--- src/rtl/ks_sub_pipe_16bit.sv ---
// Two-stage pipelined Kogge-Stone subtractor D = A - B - Bin (A + ~B + ~Bin) with borrow/zero/neg/ovf flags.
// Latency 2 cycles, 1 beat/cycle; on out_ready low both stages hold and in_ready drops only once both are full.
module ks_sub_pipe_16bit #(
  parameter int WIDTH = 16,
  parameter int SPLIT = 2
) (
  input  logic             clk,
  input  logic             rst_n,
  input  logic             in_valid,
  output logic             in_ready,
  input  logic [WIDTH-1:0] A,
  input  logic [WIDTH-1:0] B,
  input  logic             Bin,
  output logic             out_valid,
  input  logic             out_ready,
  output logic [WIDTH-1:0] D,
  output logic             Bout,
  output logic             zero,
  output logic             neg,
  output logic             ovf
);

  localparam int LVLS = $clog2(WIDTH);

  typedef struct packed {
    logic [WIDTH-1:0] g;
    logic [WIDTH-1:0] p;
  } gp_t;

  typedef struct packed {
    gp_t              grp;
    logic [WIDTH-1:0] p_raw;
    logic             c0;
    logic             a_msb;
    logic             b_msb;
  } s1_t;

  // Prefix levels [first, last); walking bits downward lets the update run in place.
  function automatic gp_t ks_levels(input gp_t x, input int first, input int last);
    gp_t y;
    int  d;
    y = x;
    for (int l = first; l < last; l++) begin
      d = 1 << l;
      for (int i = WIDTH - 1; i >= 0; i--) begin
        if (i >= d) begin
          y.g[i] = y.g[i] | (y.p[i] & y.g[i-d]);
          y.p[i] = y.p[i] & y.p[i-d];
        end
      end
    end
    return y;
  endfunction

  function automatic logic [WIDTH-1:0] ks_final_g(input gp_t x);
    gp_t y;
    y = ks_levels(x, SPLIT, LVLS);
    return y.g;
  endfunction

  logic             s1_valid;
  logic             s2_valid;
  logic             adv1;
  logic             adv2;
  s1_t              s1;
  s1_t              s1_d;
  gp_t              gp0;
  logic [WIDTH-1:0] g2;
  logic [WIDTH-1:0] carry;
  logic [WIDTH-1:0] sum;

  assign adv2      = ~s2_valid | out_ready;
  assign adv1      = ~s1_valid | adv2;
  assign in_ready  = adv1;
  assign out_valid = s2_valid;

  // Carry-in (~Bin) is absorbed into bit 0's generate so the tree yields true carries.
  always_comb begin
    gp0       = '0;
    gp0.g     = A & ~B;
    gp0.p     = A ^ ~B;
    gp0.g[0]  = gp0.g[0] | (gp0.p[0] & ~Bin);
    s1_d       = '0;
    s1_d.grp   = ks_levels(gp0, 0, SPLIT);
    s1_d.p_raw = gp0.p;
    s1_d.c0    = ~Bin;
    s1_d.a_msb = A[WIDTH-1];
    s1_d.b_msb = B[WIDTH-1];
  end

  always_comb begin
    g2    = ks_final_g(s1.grp);
    carry = {g2[WIDTH-2:0], s1.c0};
    sum   = s1.p_raw ^ carry;
  end

  always_ff @(posedge clk or negedge rst_n) begin
    if (!rst_n) begin
      s1_valid <= 1'b0;
      s1       <= '0;
    end else if (adv1) begin
      s1_valid <= in_valid;
      if (in_valid) s1 <= s1_d;
    end
  end

  always_ff @(posedge clk or negedge rst_n) begin
    if (!rst_n) begin
      s2_valid <= 1'b0;
      D        <= '0;
      Bout     <= 1'b0;
      zero     <= 1'b0;
      neg      <= 1'b0;
      ovf      <= 1'b0;
    end else if (adv2) begin
      s2_valid <= s1_valid;
      if (s1_valid) begin
        D    <= sum;
        Bout <= ~g2[WIDTH-1];
        zero <= (sum == '0);
        neg  <= sum[WIDTH-1];
        ovf  <= (s1.a_msb ^ s1.b_msb) & (sum[WIDTH-1] ^ s1.a_msb);
      end
    end
  end

endmodule

--- config.mk ---
export PLATFORM = asap7
export DESIGN_NAME = ks_sub_pipe_16bit
export DESIGN_NICKNAME = d
export VERILOG_FILES = /design/src/rtl/ks_sub_pipe_16bit.sv
export SDC_FILE = /design/constraint.sdc
export NUM_CORES = 1
export LEC_CHECK = 0
export ABC_AREA = 0
export BUFFER_PORTS_ARGS = -buffer_cell BUFx2_ASAP7_75t_R
export CAP_MARGIN = 10
export CORE_AREA = 1 1 11.8 12
export CORNER = BC
export CTS_CLUSTER_SIZE = 40
export DETAILED_ROUTE_END_ITERATION = 7
export DIE_AREA = 0 0 12.8 13
export PLACE_DENSITY = 0.71
export SYNTH_ARGS = -nofsm -noshare
export SYNTH_HDL_FRONTEND = slang
export SYNTH_SLANG_ARGS = --single-unit
--- constraint.sdc ---
# times in ps, capacitances in fF
create_clock -name clk -period 200 [get_ports clk]
set_input_delay 20 -clock clk [delete_from_list [all_inputs] [get_ports clk]]
set_output_delay 20 -clock clk [all_outputs]
set_load 10 [all_outputs]
--- asap7_excerpts/config.mk ---
# Excerpt of asap7/config.mk
# The design's config.mk overrides what is set with ?=.
export DONT_USE_CELLS          = *x1p*_ASAP7* *xp*_ASAP7*
export DONT_USE_CELLS          += SDF* ICG*
export IO_PLACER_H             ?= M4
export IO_PLACER_V             ?= M5
export PLACE_DENSITY ?= 0.60
export MIN_ROUTING_LAYER       ?= M2
export MIN_CLK_ROUTING_LAYER   ?= M4
export MAX_ROUTING_LAYER       ?= M7
--- asap7_excerpts/tech.lef ---
# Excerpt of asap7/lef/asap7_tech_1x_201209.lef
LAYER M2
  TYPE ROUTING ;
  DIRECTION HORIZONTAL ;
  WIDTH 0.018 ;
  PITCH 0.045 0.036 ;
END M2
LAYER M3
  TYPE ROUTING ;
  DIRECTION VERTICAL ;
  PITCH 0.036 ;
  WIDTH 0.018 ;
END M3
LAYER M4
  TYPE ROUTING ;
  DIRECTION HORIZONTAL ;
  PITCH 0.048 ;
  WIDTH 0.024 ;
END M4
LAYER M5
  TYPE ROUTING ;
  DIRECTION VERTICAL ;
  PITCH 0.048 ;
  WIDTH 0.024 ;
END M5
LAYER M6
  TYPE ROUTING ;
  DIRECTION HORIZONTAL ;
  PITCH 0.064 ;
  WIDTH 0.032 ;
END M6
LAYER M7
  TYPE ROUTING ;
  DIRECTION VERTICAL ;
  PITCH 0.064 ;
  WIDTH 0.032 ;
  TYPE ROUTING ;
  DIRECTION VERTICAL ;
END M7
# Excerpt of asap7/lef/asap7sc7p5t_28_R_1x_220121a.lef
SITE asap7sc7p5t
  CLASS CORE ;
  SIZE 0.054 BY 0.270 ;
END asap7sc7p5t
--- asap7_excerpts/setRC.tcl ---
# Excerpt of asap7/setRC.tcl
# kohm/um and fF/um, for estimates until the routed wires are extracted.
set_layer_rc -layer M2 -resistance 4.62311E-02 -capacitance 1.84542E-01
set_layer_rc -layer M3 -resistance 3.63251E-02 -capacitance 1.53955E-01
set_layer_rc -layer M4 -resistance 2.03083E-02 -capacitance 1.89434E-01
set_layer_rc -layer M5 -resistance 1.93005E-02 -capacitance 1.71593E-01
set_layer_rc -layer M6 -resistance 1.18619E-02 -capacitance 1.76146E-01
set_layer_rc -layer M7 -resistance 1.25311E-02 -capacitance 1.47030E-01
set_wire_rc -signal -resistance 3.23151E-02 -capacitance 1.73323E-01
set_wire_rc -clock -resistance 5.13971E-02 -capacitance 1.44549E-01
--- asap7_excerpts/cells.lib ---
/* Excerpt of the cell library that the flow read, with its values unchanged. It holds, for a
   selection of cell families, the type with the most total area after synthesis (run 1). It also
   covers part of the worst setup path after layout (run 1). Delay tables are given for some arcs of
   that path, cut to the rows and columns near its slews and loads. The other tables are samples,
   cut to their first index points. Units and nominal conditions, the same in each file, are given
   once. Everything else is left out. */
/* asap7/lib/NLDM/asap7sc7p5t_AO_RVT_FF_nldm_211120.lib.gz */
library (asap7sc7p5t_AO_RVT_FF_nldm_211120) {
  delay_model : table_lookup;
  capacitive_load_unit (1,ff);
  leakage_power_unit : "1pW";
  time_unit : "1ps";
  voltage_unit : "1V";
  nom_temperature : 0;
  nom_voltage : 0.77;
  operating_conditions (PVT_0P77V_0C) {
    process : 1;
    temperature : 0;
    voltage : 0.77;
  }
  cell (AO21x1_ASAP7_75t_R) {
    area : 0.08748;
    leakage_power () {
      value : 82.0151;
    }
    pin (Y) {
      direction : output;
      function : "(A1 * A2) + (B)";
    }
    pin (A1) {
      direction : input;
      capacitance : 0.620008;
    }
    pin (A2) {
      direction : input;
      capacitance : 0.634173;
    }
    pin (B) {
      direction : input;
      capacitance : 0.634463;
    }
  }
}
/* asap7/lib/NLDM/asap7sc7p5t_INVBUF_RVT_FF_nldm_220122.lib.gz */
library (asap7sc7p5t_INVBUF_RVT_FF_nldm_211120) {
  lu_table_template (delay_template_7x7_x1) {
    variable_1 : input_net_transition;
    variable_2 : total_output_net_capacitance;
  }
  cell (BUFx3_ASAP7_75t_R) {
    area : 0.08748;
    pin (Y) {
      direction : output;
      function : "A";
      timing () {
        related_pin : "A";
        timing_sense : positive_unate;
        timing_type : combinational;
        cell_fall (delay_template_7x7_x1) {
          index_1 ("10, 20, 40");
          index_2 ("1.44, 2.88, 5.76, 11.52");
          values ( \
            "13.7892, 15.4008, 18.1104, 22.91", \
            "16.8735, 18.4813, 21.196, 26.0084", \
            "21.4569, 23.1935, 26.0286, 30.9357" \
          );
        }
      }
    }
    pin (A) {
      direction : input;
      capacitance : 0.693513;
    }
  }
}
/* asap7/lib/NLDM/asap7sc7p5t_SIMPLE_RVT_FF_nldm_211120.lib.gz */
library (asap7sc7p5t_SIMPLE_RVT_FF_nldm_250407) {
  lu_table_template (delay_template_7x7) {
    variable_1 : input_net_transition;
    variable_2 : total_output_net_capacitance;
  }
  power_lut_template (power_template_7x7) {
    variable_1 : input_transition_time;
    variable_2 : total_output_net_capacitance;
  }
  cell (AND2x2_ASAP7_75t_R) {
    area : 0.08748;
    cell_leakage_power : 91.3895;
    leakage_power () {
      value : 91.3895;
    }
    pin (Y) {
      direction : output;
      function : "(A * B)";
    }
    pin (A) {
      direction : input;
      capacitance : 0.565527;
    }
    pin (B) {
      direction : input;
      capacitance : 0.577011;
    }
  }
  cell (OR3x1_ASAP7_75t_R) {
    area : 0.08748;
    pin (Y) {
      direction : output;
      function : "(A) + (B) + (C)";
      timing () {
        related_pin : "B";
        timing_sense : positive_unate;
        timing_type : combinational;
        cell_fall (delay_template_7x7) {
          index_1 ("20, 40, 80");
          index_2 ("1.44, 2.88, 5.76");
          values ( \
            "25.0305, 29.2927, 36.6892", \
            "28.6273, 33.0291, 40.5594", \
            "34.216, 38.7115, 46.3394" \
          );
        }
      }
    }
    pin (A) {
      direction : input;
      capacitance : 0.653695;
    }
    pin (B) {
      direction : input;
      capacitance : 0.613187;
    }
    pin (C) {
      direction : input;
      capacitance : 0.646268;
    }
  }
  cell (XNOR2x2_ASAP7_75t_R) {
    area : 0.16038;
    cell_leakage_power : 154.365;
    leakage_power () {
      value : 154.365;
    }
    pin (Y) {
      direction : output;
      function : "(A * B) + (!A * !B)";
      internal_power () {
        related_pin : "B";
        rise_power (power_template_7x7) {
          index_1 ("5, 10");
          index_2 ("1.44, 2.88, 5.76");
          values ( \
            "1.28126, 1.30148, 1.31864", \
            "1.26902, 1.28803, 1.30624" \
          );
        }
      }
    }
    pin (A) {
      direction : input;
      capacitance : 1.08224;
    }
    pin (B) {
      direction : input;
      capacitance : 1.01434;
    }
  }
}
/* asap7/lib/NLDM/asap7sc7p5t_SEQ_RVT_FF_nldm_220123.lib */
library (asap7sc7p5t_SEQ_RVT_FF_nldm_220123) {
  lu_table_template (delay_template_7x7) {
    variable_1 : input_net_transition;
    variable_2 : total_output_net_capacitance;
  }
  power_lut_template (passive_power_template_7x1) {
    variable_1 : input_transition_time;
  }
  cell (DFFASRHQNx1_ASAP7_75t_R) {
    area : 0.37908;
    leakage_power () {
      value : 190.671;
    }
    pin (QN) {
      direction : output;
      function : "IQN";
      timing () {
        related_pin : "CLK";
        timing_sense : non_unate;
        timing_type : rising_edge;
        cell_fall (delay_template_7x7) {
          index_1 ("10, 20");
          index_2 ("1.44, 2.88");
          values ( \
            "41.9779, 48.2945", \
            "44.7739, 51.0991" \
          );
        }
      }
    }
    pin (CLK) {
      direction : input;
      capacitance : 0.503152;
      internal_power () {
        when : "(!D * !RESETN * !SETN * !QN)";
        rise_power (passive_power_template_7x1) {
          index_1 ("5, 10, 20");
          values ( \
            "0.3345, 0.32966, 0.324972" \
          );
        }
      }
    }
    pin (D) {
      direction : input;
      capacitance : 0.623429;
    }
    pin (RESETN) {
      direction : input;
      capacitance : 0.802909;
    }
    pin (SETN) {
      direction : input;
      capacitance : 1.16446;
    }
    ff (IQN,IQNN) {
      clear : "!SETN";
      clocked_on : "CLK";
      next_state : "!D";
      preset : "!RESETN";
    }
  }
}
---- Word-level counts from Yosys, hierarchy flattened ----
Index checks and enable logic that the tools add are counted.
storage, ports and cells
  register bits ........................... 73
  word-level logic and storage cells ...... 166
operators by class
  bitwise gates (word level) .............. 150
  reduce and logical (&&, ||, !) cells .... 3
operators by type and width
  cell                 number
  bitwise AND 1 bit    88
  OR 1 bit             52
  XOR 16 bit           2
  bitwise AND 16 bit   1
  logical NOT 16 bit   1
  NOT 16 bit           1
  NOT 1 bit            4
  AND reduction 2 bit  2
  XOR 1 bit            2

---- Logic depth before layout (Yosys ltp) ----
Gate-level depths: netlist (run 1).
  word-level depth ........................ 8
  gate-level depth with buffers ........... 7

---- Worst setup path before layout (run 1) ----
OpenSTA, ideal clock, no wires.
  path type ............................... register -> register
  from .................................... register s1_valid
  to ...................................... register s1[4] (netlist bit)
  arrival ................................. 160.8 ps
  required time ........................... 185.3 ps
  slack ................................... 24.4 ps
  cell stages (with the launch flop) ...... 8
  clock period less this slack ............ 175.6 ps
  path through ............................ DFFASRHQNx1 > BUFx6f > OR3x1 > BUFx6f > AND2x4 > BUFx3 > NOR2x1 > AO21x1
on the way
  word-level cells in the longest chain between the ends .. 3
RTL lines
  element                               RTL line  RTL
  start: declaration                    61        logic s1_valid;
  start signal: assignment              102       s1_valid <= in_valid;
  NOT 1 bit                             73        assign adv1 = ~s1_valid | adv2;
  OR 1 bit                              73
  named net in_ready                    10        output logic in_ready,
  AND reduction 2 bit (no source line)  -
  end signal: assignment                100       s1 <= '0;
  end signal: assignment                103       if (in_valid) s1 <= s1_d;
  end: declaration                      65        s1_t s1;
The timed path passes the listed nets, and every way through them passes these cells.
A chain may end at the register's enable or synchronous reset.

---- Worst setup path in the final report (run 1) ----
  from .................................... register s2_valid, in the netlist out_valid
  to ...................................... output port in_ready
on the way
  word-level cells in the longest chain between the ends .. 3
RTL lines
  element                   RTL line  RTL
  start: declaration        62        logic s2_valid;
  start signal: assignment  116       s2_valid <= s1_valid;
  NOT 1 bit                 72        assign adv2 = ~s2_valid | out_ready;
  OR 1 bit                  72
  OR 1 bit                  73
  end: declaration          10
Every way passes these cells.

---- Use of the excerpt's cells after synthesis (run 1) ----
cells by type
  cell type         number  area of all instances (µm²)
  DFFASRHQNx1       68      25.777
  XNOR2x2           24      3.849
  AO21x1            34      2.974
  AND2x2            32      2.799
  OR3x1             10      0.875
  BUFx3             3       0.262
  other types (25)  220     20.179
  all cells         391     56.716

---- Cell delays on the worst setup path of the routed design (run 1) ----
Extracted parasitics: loads include the wires, and delays are computed at the effective capacitance, not at the whole load.
start of the path
  path type ............................... register -> output
  clock arrival at the launching flip-flop .. 44.9 ps
arc by arc
  cell type    pins       edge in and out  input wire delay (ps)  input transition (ps)  load capacitance (fF)  cell delay (ps)  arrival at the output (ps)
  DFFASRHQNx1  CLK -> QN  rise -> fall     0.0                    15.3                   2.23                   46.9             91.7
  OR3x1        B -> Y     fall -> fall     0.1                    23.9                   3.51                   31.3             123.2
  BUFx3        A -> Y     fall -> fall     0.6                    23.3                   5.73                   21.4             145.2
  BUFx3        A -> Y     fall -> fall     1.3                    14.4                   10.11                  22.5             168.9
end of the path
  arrival ................................. 170.0 ps
  required time ........................... 180.0 ps
  slack ................................... 10.0 ps

==> results.yml, run 1 <==
timing:
  period_needed_ps: 190
  period_share_pct: 95.0
  setup_viol: 0
  worstMarginPinSlew_ps: 81.3
  rsz0062_at_grt: "no"
  fin_tns_setup_ps: 0
  fmax_mhz: 5260
  relSlewSlack_pct: 74.6
  hold_viol: 0
  fin_skew_ps: 2.53
  final_max_slew_viol_count: 0
route:
  m3_length_um: 477
  drt-vias-per-instance: 6.06
  drtIter0Drc: 119
  ant_nets: 0
  drt_wl_total_um: 994
  drc_errors: 0
  wl_m4_um: 89
  wl_m2_um: 390
  dr.pass1.iters: 4
  vias: 3764
  wl_per_cell_um: 1.60
yosys:
  syn-cell-area_um2: 56.7
  yosys.area.top_type: "DFFASRHQNx1"
  yosysSeqAreaShare_pct: 45.4
  synthesis.instances: 391
  synth_commonest_cells: "DFFASRHQNx1 (68), INVx1 (62), AO21x1 (34)"
  netlist-cell-type-count: 31
  synth-main-ff-cell: "DFFASRHQNx1"
  ys.warnings.count: 1
  synthArstFlopShare_pct: 100
  synthTopCellsByArea: "DFFASRHQNx1 (45%), XNOR2x2 (6.8%), AO21x1 (5.2%)"
  yosysMostFrequentCell: "DFFASRHQNx1"
  ys_ff_latch: 68
  postSynthAreaPerCell_um2: 0.145
  yosys.area.top_type_share_pct: 45.4
critical_path:
  path_buf_inv: 2
  crit_required_ps: 180
  cp-end-kind: "primary output"
  cp.arrival_ps: 170
  slowest_stage: "DFFASRHQNx1"
  critPathKind: "reg -> out"
  critical_path.max_fanout: 7
  slowest_delay_ps: 47
  cp.depth: 3
  r2r_cells: 6
  crit_family: "flip-flops"
  start_kind: "register"
  crit_top_cell: "BUFx3"
  cp_cell_sequence: "OR3x1, BUFx3, BUFx3"
floorplanning:
  initial_core_util_pct: 48.9
  design.core.area_um2: 116
  die-area_um2: 166
  num_rows: 40
  die_x_um: 12.8
  fp.dieH_um: 13
  num_io_pins: 59
placed_design:
  dpl_cell_area_um2: 66.3
  port_buffers: 58
  place_congestion: 0.540
  hpwl_um: 803
cts:
  clock_latency_ps: 46
  cts_buffer_depth: 2
  clock-sinks: 68
  cts_buffers: 9
  root_buffer: "BUFx4"
  clkTransAtPathRegs_ps: 16
  cts_tree: "done"
  htree_levels: 3
grt:
  grt_pass1_wl_um: 1670
  overflow: 0
  grtUsageTotal_pct: 7.70
  grt_pass1_vias: 3623
  grt_max_degree: 25
finish:
  final_nets: 574
  multiInputGateArea_um2: 26.7
  design_area_um2: 68.9
  ff_latch_area_um2: 25.8
  drive_gt1_share_pct: 39.7
  num_antenna_cells: 0
  area_growth_pct: 21.5
  fillers: 615
min_path:
  holdPathStages: 4
  hp-class: "in -> reg"
pwr:
  powerDensity_nw_per_um2: 25100
  power.leakage_nw: 35.7
  power_w: 0.00173
  ir_drop_uv: 13600
flow_run:
  max-cap-violations: 0
outcome:
  status: "complete, no violations"
repair_timing:
item	in CTS	in global routing
hold buffers	8	0
endpoints found under the hold margin	30	0
endpoints found under the setup margin	0	1
setup buffers	0	1
resized for setup	0	1
layout by cell type (no fill, tap or decap), types with 5 or more instances in the layout:
cell	n
AND2x2	32
AND2x4	6
AND3x1	14
AO21x1	34
AO221x1	11
AO32x1	7
BUFx2	66
BUFx3	13
BUFx4	9
DFFASRHQNx1	68
INVx1	62
MAJx2	15
NAND2x1	22
NOR2x1	20
OA21x2	26
OR3x1	10
TIEHIx1	68
XNOR2x2	24
XOR2x2	5
routing by layer:
| layer | vias up | share of wire [%] | global-route usage [%] |
|---|---|---|---|
| M7 | - | 0 | 0 |
| M6 | 0 | 0 | 0 |
| M5 | 0 | 3.6 | 2.39 |
| M4 | 43 | 9.0 | 2.27 |
| M3 | 196 | 48 | 14.9 |
| M2 | 2020 | 39 | 18.4 |
| M1 | 1505 | - | - |
kinds of logic (layout without fill, tap and decap cells):
logic type | count (synthesis) | after routing | share of synthesized area (%)
AO/OA/AOI/OAI | 88 | 88 | 16.9
flip-flops | 68 | 68 | 45.4
adder cells (fa/ha/maj) | 15 | 15 | 3.47
buffers and inverters | 76 | 159 | 7.33
AND/OR/NAND/NOR | 114 | 114 | 18.6
other | 1 | 68 | 0.0771
XOR/XNOR | 29 | 29 | 8.20
power breakdown:
group	internal [W]	total, W	switching, W
sequential	0.000547	0.000604	0.0000574
combinational	0.000308	0.000718	0.000410
clock	0.000236	0.000405	0.000169
area by class of cell:
class                      instances  share of cell area [%]
timing repair buffer              82                    9.37
sequential                        68                    37.4
clock buffer                      15                    2.79
tap                               80                    3.38
inverter                          62                    3.93
tie                               68                    4.32
multi-input combinational        246                    38.8
through the flow:
stage | setup WS [ps] | std cells | hold WS, ps | utilization [%]
finish | 10.0 | 621 | 3.83 | 59.4
global route | 3.31 | 621 | 2.67 | 59.4
CTS | 0.253 | 620 | 3.71 | 59.3
detailed placement | 22.5 | 597 | 35.8 | 57.1
global placement | 27.0 | 597 | 35.7 | 57.1
floorplan | 24.4 | 458 | 3.10 | -
worst reg2reg max path, stage delays in order (launching register included):
cell and delay (ps):
DFFASRHQNx1 47, BUFx3 17, NOR2x1 17, OR3x1 28, OR5x1 30, NOR3x1 14, AO31x2 18
worst paths after layout:
| check | startpoint | end | slack, ps |
|---|---|---|---|
| worst max register to register | out_valid$_DFFE_PN0P_ | zero$_DFFE_PN0P_ | 17 |
| min in group asynchronous | rst_n | s1[4]$_DFFE_PN0P_ | 5 |
| worst min-delay path | Bin | carry[0]$_DFFE_PN0P_ | 4 |
| worst max-delay path | out_valid$_DFFE_PN0P_ | in_ready | 10 |
| max in group asynchronous | rst_n | D[2]$_DFFE_PN0P_ | 136 |
| worst min register to register | s1[34]$_DFFE_PN0P_ | s1[34]$_DFFE_PN0P_ | 48 |
state kept, by name, summed over array words and instances, names as in the netlist:
register / cells
Bout: 1
D: 15
carry: 5
neg: 1
out_valid: 1
ovf: 1
s1: 42
s1_valid: 1
zero: 1
No activity file was read; power rests on OpenSTA's default activity.
==> run 2, diff against run 1 <==
--- a/config.mk
+++ b/config.mk
@@ -6,7 +6,7 @@
 export NUM_CORES = 1
 export LEC_CHECK = 0
 export ABC_AREA = 0
-export BUFFER_PORTS_ARGS = -buffer_cell BUFx2_ASAP7_75t_R
+export BUFFER_PORTS_ARGS = -buffer_cell BUFx3_ASAP7_75t_R
 export CAP_MARGIN = 10
 export CORE_AREA = 1 1 11.8 12
 export CORNER = BC
==> constraint.sdc (replaced) <==
# times in ps, capacitances in fF
create_clock -name clk -period 210 [get_ports clk]
set_input_delay 21 -clock clk [delete_from_list [all_inputs] [get_ports clk]]
set_output_delay 21 -clock clk [all_outputs]
set_load 10 [all_outputs]
==> results.yml, run 2 (synthesis gave the netlist of run 1 again) <==
cts:
  clock_latency_ps: 46
  cts_buffer_depth: 2
  cts_buffers: 9
  clkTransAtPathRegs_ps: 15
  clock-sinks: 68
  post_cts_resize_count: 0
  root_buffer: "BUFx4"
  cts_tree: "done"
  htree_levels: 3
route:
  wl_m4_um: 82
  drc_errors: 0
  dr.pass1.iters: 4
  ant_nets: 0
  drt-vias-per-instance: 6.16
  drtIter0Drc: 130
  m3_length_um: 490
  drt_wl_total_um: 1010
  wl_m2_um: 395
  vias: 3764
  wl_per_cell_um: 1.65
floorplanning:
  num_io_pins: 59
  num_rows: 40
  die_x_um: 12.8
  initial_core_util_pct: 48.9
  die-area_um2: 166
  fp.dieH_um: 13
  design.core.area_um2: 116
critical_path:
  critical_path.max_fanout: 7
  cp_cell_sequence: "OR3x1, BUFx3, BUFx3"
  slowest_stage: "DFFASRHQNx1"
  crit_family: "flip-flops"
  crit_required_ps: 189
  cp.arrival_ps: 176
  start_kind: "register"
  slowest_delay_ps: 51
  path_buf_inv: 2
  cp-end-kind: "primary output"
  crit_top_cell: "BUFx3"
  critPathKind: "reg -> out"
timing:
  period_needed_ps: 197
  fmax_mhz: 5070
  final_max_slew_viol_count: 0
  relSlewSlack_pct: 50.2
  worstMarginPinSlew_ps: 159
  fin_skew_ps: 2.51
  rsz0062_at_grt: "no"
  hold_viol: 0
  setup_viol: 0
  fin_tns_setup_ps: 0
  period_share_pct: 94.0
finish:
  drive_gt1_share_pct: 38.6
  area_growth_pct: 21.1
  final_cell_mix: "DFFASRHQNx1 (68), TIEHIx1 (68), BUFx3 (65), INVx1 (62), AO21x1 (34)"
  fin_util_pct: 59.2
  largest_reg_flops: 42
  num_antenna_cells: 0
  final_nets: 564
  top_register: "s1"
placed_design:
  port_buffers: 58
  hpwl_um: 790
  place_congestion: 0.553
min_path:
  hp-class: "in -> reg"
pwr:
  ir_drop_uv: 11200
  power.leakage_nw: 36.2
  powerDensity_nw_per_um2: 24100
  power_w: 0.00166
grt:
  grtUsageTotal_pct: 7.68
  overflow: 0
  grt_pass1_vias: 3650
  grt_max_degree: 69
  grt_pass1_wl_um: 1640
flow_run:
  max-cap-violations: 0
outcome:
  status: "complete, no violations"
run 2: final timing paths:
check	startpoint	to	slack, ps	depth (start not counted)
worst max-delay path	out_valid$_DFFE_PN0P_	in_ready	13	3
worst min-delay path	A[0]	s1[19]$_DFFE_PN0P_	5	3
worst max register to register	out_valid$_DFFE_PN0P_	s1[44]$_DFFE_PN0P_	22	4
worst min register to register	s1[33]$_DFFE_PN0P_	s1[33]$_DFFE_PN0P_	48	2
max in group asynchronous	rst_n	s1[47]$_DFFE_PN0P_	164	2
min in group asynchronous	rst_n	D[3]$_DFFE_PN0P_	9	2
run 2: worst reg2reg max path, delay by kind of cell, from the launching register on:
family,cells,stage delay [ps]
and+or+nand+nor,2,65
DFF,1,51
AOI/OAI and AO/OA,2,69
run 2: power by group:
| part | total, W | internal [W] | switching, W | leakage [nW] |
|---|---|---|---|---|
| Clock | 0.000380 | 0.000220 | 0.000160 | 1.53 |
| Sequential | 0.000580 | 0.000521 | 0.0000583 | 7.81 |
| Combinational | 0.000696 | 0.000307 | 0.000389 | 26.8 |
run 2: metrics by stage:
stage / cell area, µm² / hold WS (ps) / worst slack, ps / instances
2_1_floorplan: 59.6 / 4.10 / 34.4 / 458
3_3_place_gp: 66.4 / 41.8 / 29.9 / 590
3_5_place_dp: 66.4 / 42.2 / 29.3 / 590
4_1_cts: 68.6 / 2.35 / 12.3 / 610
5_1_grt: 68.7 / 2.34 / 6.48 / 611
6_report: 68.7 / 4.58 / 12.6 / 611
run 2: cell type report:
class | instances | area, µm²
repair buffers | 72 | 6.27
multi-input cells | 246 | 26.7
well taps | 80 | 2.33
clock buffers | 15 | 1.88
fillers | 631 | 47.4
tie cells | 68 | 2.97
inverters | 62 | 2.71
flip-flops and latches | 68 | 25.8
run 2: timing repair:
action	CTS	global route
setup endpoints to repair	0	0
setup buffers	0	0
hold endpoints to repair	5	1
hold buffers	5	1
run 2: metal layers:
layer	track usage (%)	vias to the layer above	part of all wire [%]
M1	-	1485	-
M3	15.3	191	49
M6	0	0	0
M7	0	-	0
M5	3.46	2	4.1
M4	1.68	44	8.1
M2	17.3	2042	39
==> run 3, diff against run 2 <==
--- a/config.mk
+++ b/config.mk
@@ -10,9 +10,11 @@
 export CAP_MARGIN = 10
 export CORE_AREA = 1 1 11.8 12
 export CORNER = BC
+export CTS_BUF_LIST = BUFx8_ASAP7_75t_R
 export CTS_CLUSTER_SIZE = 40
 export DETAILED_ROUTE_END_ITERATION = 7
 export DIE_AREA = 0 0 12.8 13
+export HOLD_SLACK_MARGIN = 6.0
 export PLACE_DENSITY = 0.71
 export SYNTH_ARGS = -nofsm -noshare
 export SYNTH_HDL_FRONTEND = slang
==> results.yml, run 3 (synthesis gave the netlist of run 1 again) <==
outcome:
  status: "complete, no violations"
timing:
  worstMarginPinSlew_ps: 151
  fin_skew_ps: 1.88
  fin_hold_ws_ps: 6.85
  period_share_pct: 90.7
  fin_tns_setup_ps: 0
  setup_viol: 0
  hold_viol: 0
  relSlewSlack_pct: 52.9
  period_needed_ps: 190
  fmax_mhz: 5250
  rsz0062_at_grt: "no"
  final_max_slew_viol_count: 0
route:
  drc_errors: 0
  drt_wl_total_um: 1020
  wl_m2_um: 390
  ant_nets: 0
  dr.pass1.iters: 4
  wl_m4_um: 90
  drtIter0Drc: 131
  drt-vias-per-instance: 6.20
  vias: 3785
  m3_length_um: 493
  wl_per_cell_um: 1.66
floorplanning:
  design.core.area_um2: 116
  num_io_pins: 59
  fp.dieH_um: 13
  die-area_um2: 166
  die_x_um: 12.8
  num_rows: 40
  initial_core_util_pct: 48.9
cts:
  root_buffer: "BUFx8"
  postCtsSetupRepairBufs: 0
  htree_levels: 3
  post_cts_resize_count: 0
  clock_latency_ps: 40
  clock-sinks: 68
  cts_buffers: 9
  cts_tree: "done"
  clkTransAtPathRegs_ps: 11
  cts_buffer_depth: 2
finish:
  area_growth_pct: 21.4
  largest_reg_flops: 42
  fin_util_pct: 59.3
  drive_gt1_share_pct: 38.1
  final_cell_mix: "DFFASRHQNx1 (68), TIEHIx1 (68), BUFx3 (65), INVx1 (64), AO21x1 (34)"
  fin_cells: 610
  top_register: "s1"
  num_antenna_cells: 0
  final_nets: 563
critical_path:
  start_kind: "register"
  critPathKind: "reg -> out"
  cp.arrival_ps: 170
  critical_path.max_fanout: 7
  cp-end-kind: "primary output"
  crit_required_ps: 189
placed_design:
  place_congestion: 0.553
  dp.cells: 590
  hpwl_um: 790
  port_buffers: 58
pwr:
  netSwitchingFraction_pct: 36.6
  power.leakage_nw: 36.4
  power_w: 0.00169
  pwr-share-seq_pct: 34.4
  comb_power_share_pct: 41.2
  p_int_w: 0.00107
  powerDensity_nw_per_um2: 24500
  p_switching_w: 0.000618
  ir_drop_uv: 11600
  pwr-share-clk_pct: 24.3
grt:
  grt_pass1_wl_um: 1650
  grtUsageTotal_pct: 7.74
  grt_max_degree: 69
  grt_pass1_vias: 3666
  overflow: 0
min_path:
  hp-class: "in -> async"
flow_run:
  max-cap-violations: 0
## run 3: cell type report
type                    instances  area (µm²)
repair buffers                 71        6.20
well taps                      80        2.33
fillers                       643        47.2
clock inverters                 4       0.204
clock buffers                  11        1.92
flip-flops and latches         68        25.8
tie cells                      68        2.97
multi-input cells             246        26.7
inverters                      62        2.71
## run 3: per-stage QoR
stage / setup slack [ps] / instance area, µm²
2_1_floorplan: 34.4 / 59.6
3_3_place_gp: 29.9 / 66.4
3_5_place_dp: 29.3 / 66.4
4_1_cts: 19.5 / 68.9
5_1_grt: 15.1 / 68.9
6_report: 19.5 / 68.9
## run 3: worst max-delay path, stage by stage, from the launching register on
cell	delay (ps)
DFFASRHQNx1	50
OR3x1	33
BUFx3	21
BUFx3	23
## run 3: routing by layer
| layer | up-vias | global-route usage [%] | part of all wire (%) |
|---|---|---|---|
| M7 | - | 0 | 0 |
| M6 | 0 | 0 | 0 |
| M5 | 0 | 3.09 | 3.9 |
| M4 | 40 | 2.18 | 8.9 |
| M3 | 195 | 15.4 | 49 |
| M2 | 2067 | 17.4 | 38 |
| M1 | 1483 | - | - |
## run 3: path summary, 6_finish.rpt
path                                        from            endpoint  slack, ps  cells after the start
min in group clk                            A[0]  s1[19]$_DFFE_PN0P_         11                      3
max in group asynchronous                  rst_n  s1[47]$_DFFE_PN0P_        172                      1
hold / removal                             rst_n    D[4]$_DFFE_PN0P_          7                      1
setup reg to reg           out_valid$_DFFE_PN0P_  s1[44]$_DFFE_PN0P_         22                      4
setup / recovery           out_valid$_DFFE_PN0P_            in_ready         20                      3
hold reg to reg               s1[33]$_DFFE_PN0P_  s1[33]$_DFFE_PN0P_         48                      2
## run 3: what timing repair did
| item | in CTS | in global routing |
|---|---|---|
| hold endpoints to repair | 5 | 0 |
| endpoints found under the setup margin | 0 | 0 |
| hold buffers | 5 | 0 |
## run 3: power by group through the flow
stage | Sequential (W) | Combinational (W) | Clock (W)
after detailed placement | 0.000590 | 0.000696 | 0
after floorplan | 0.000581 | 0.000561 | 0
after global routing | 0.000586 | 0.000723 | 0.000431
final | 0.000582 | 0.000696 | 0.000411
after CTS | 0.000582 | 0.000700 | 0.000416
after global placement | 0.000589 | 0.000692 | 0
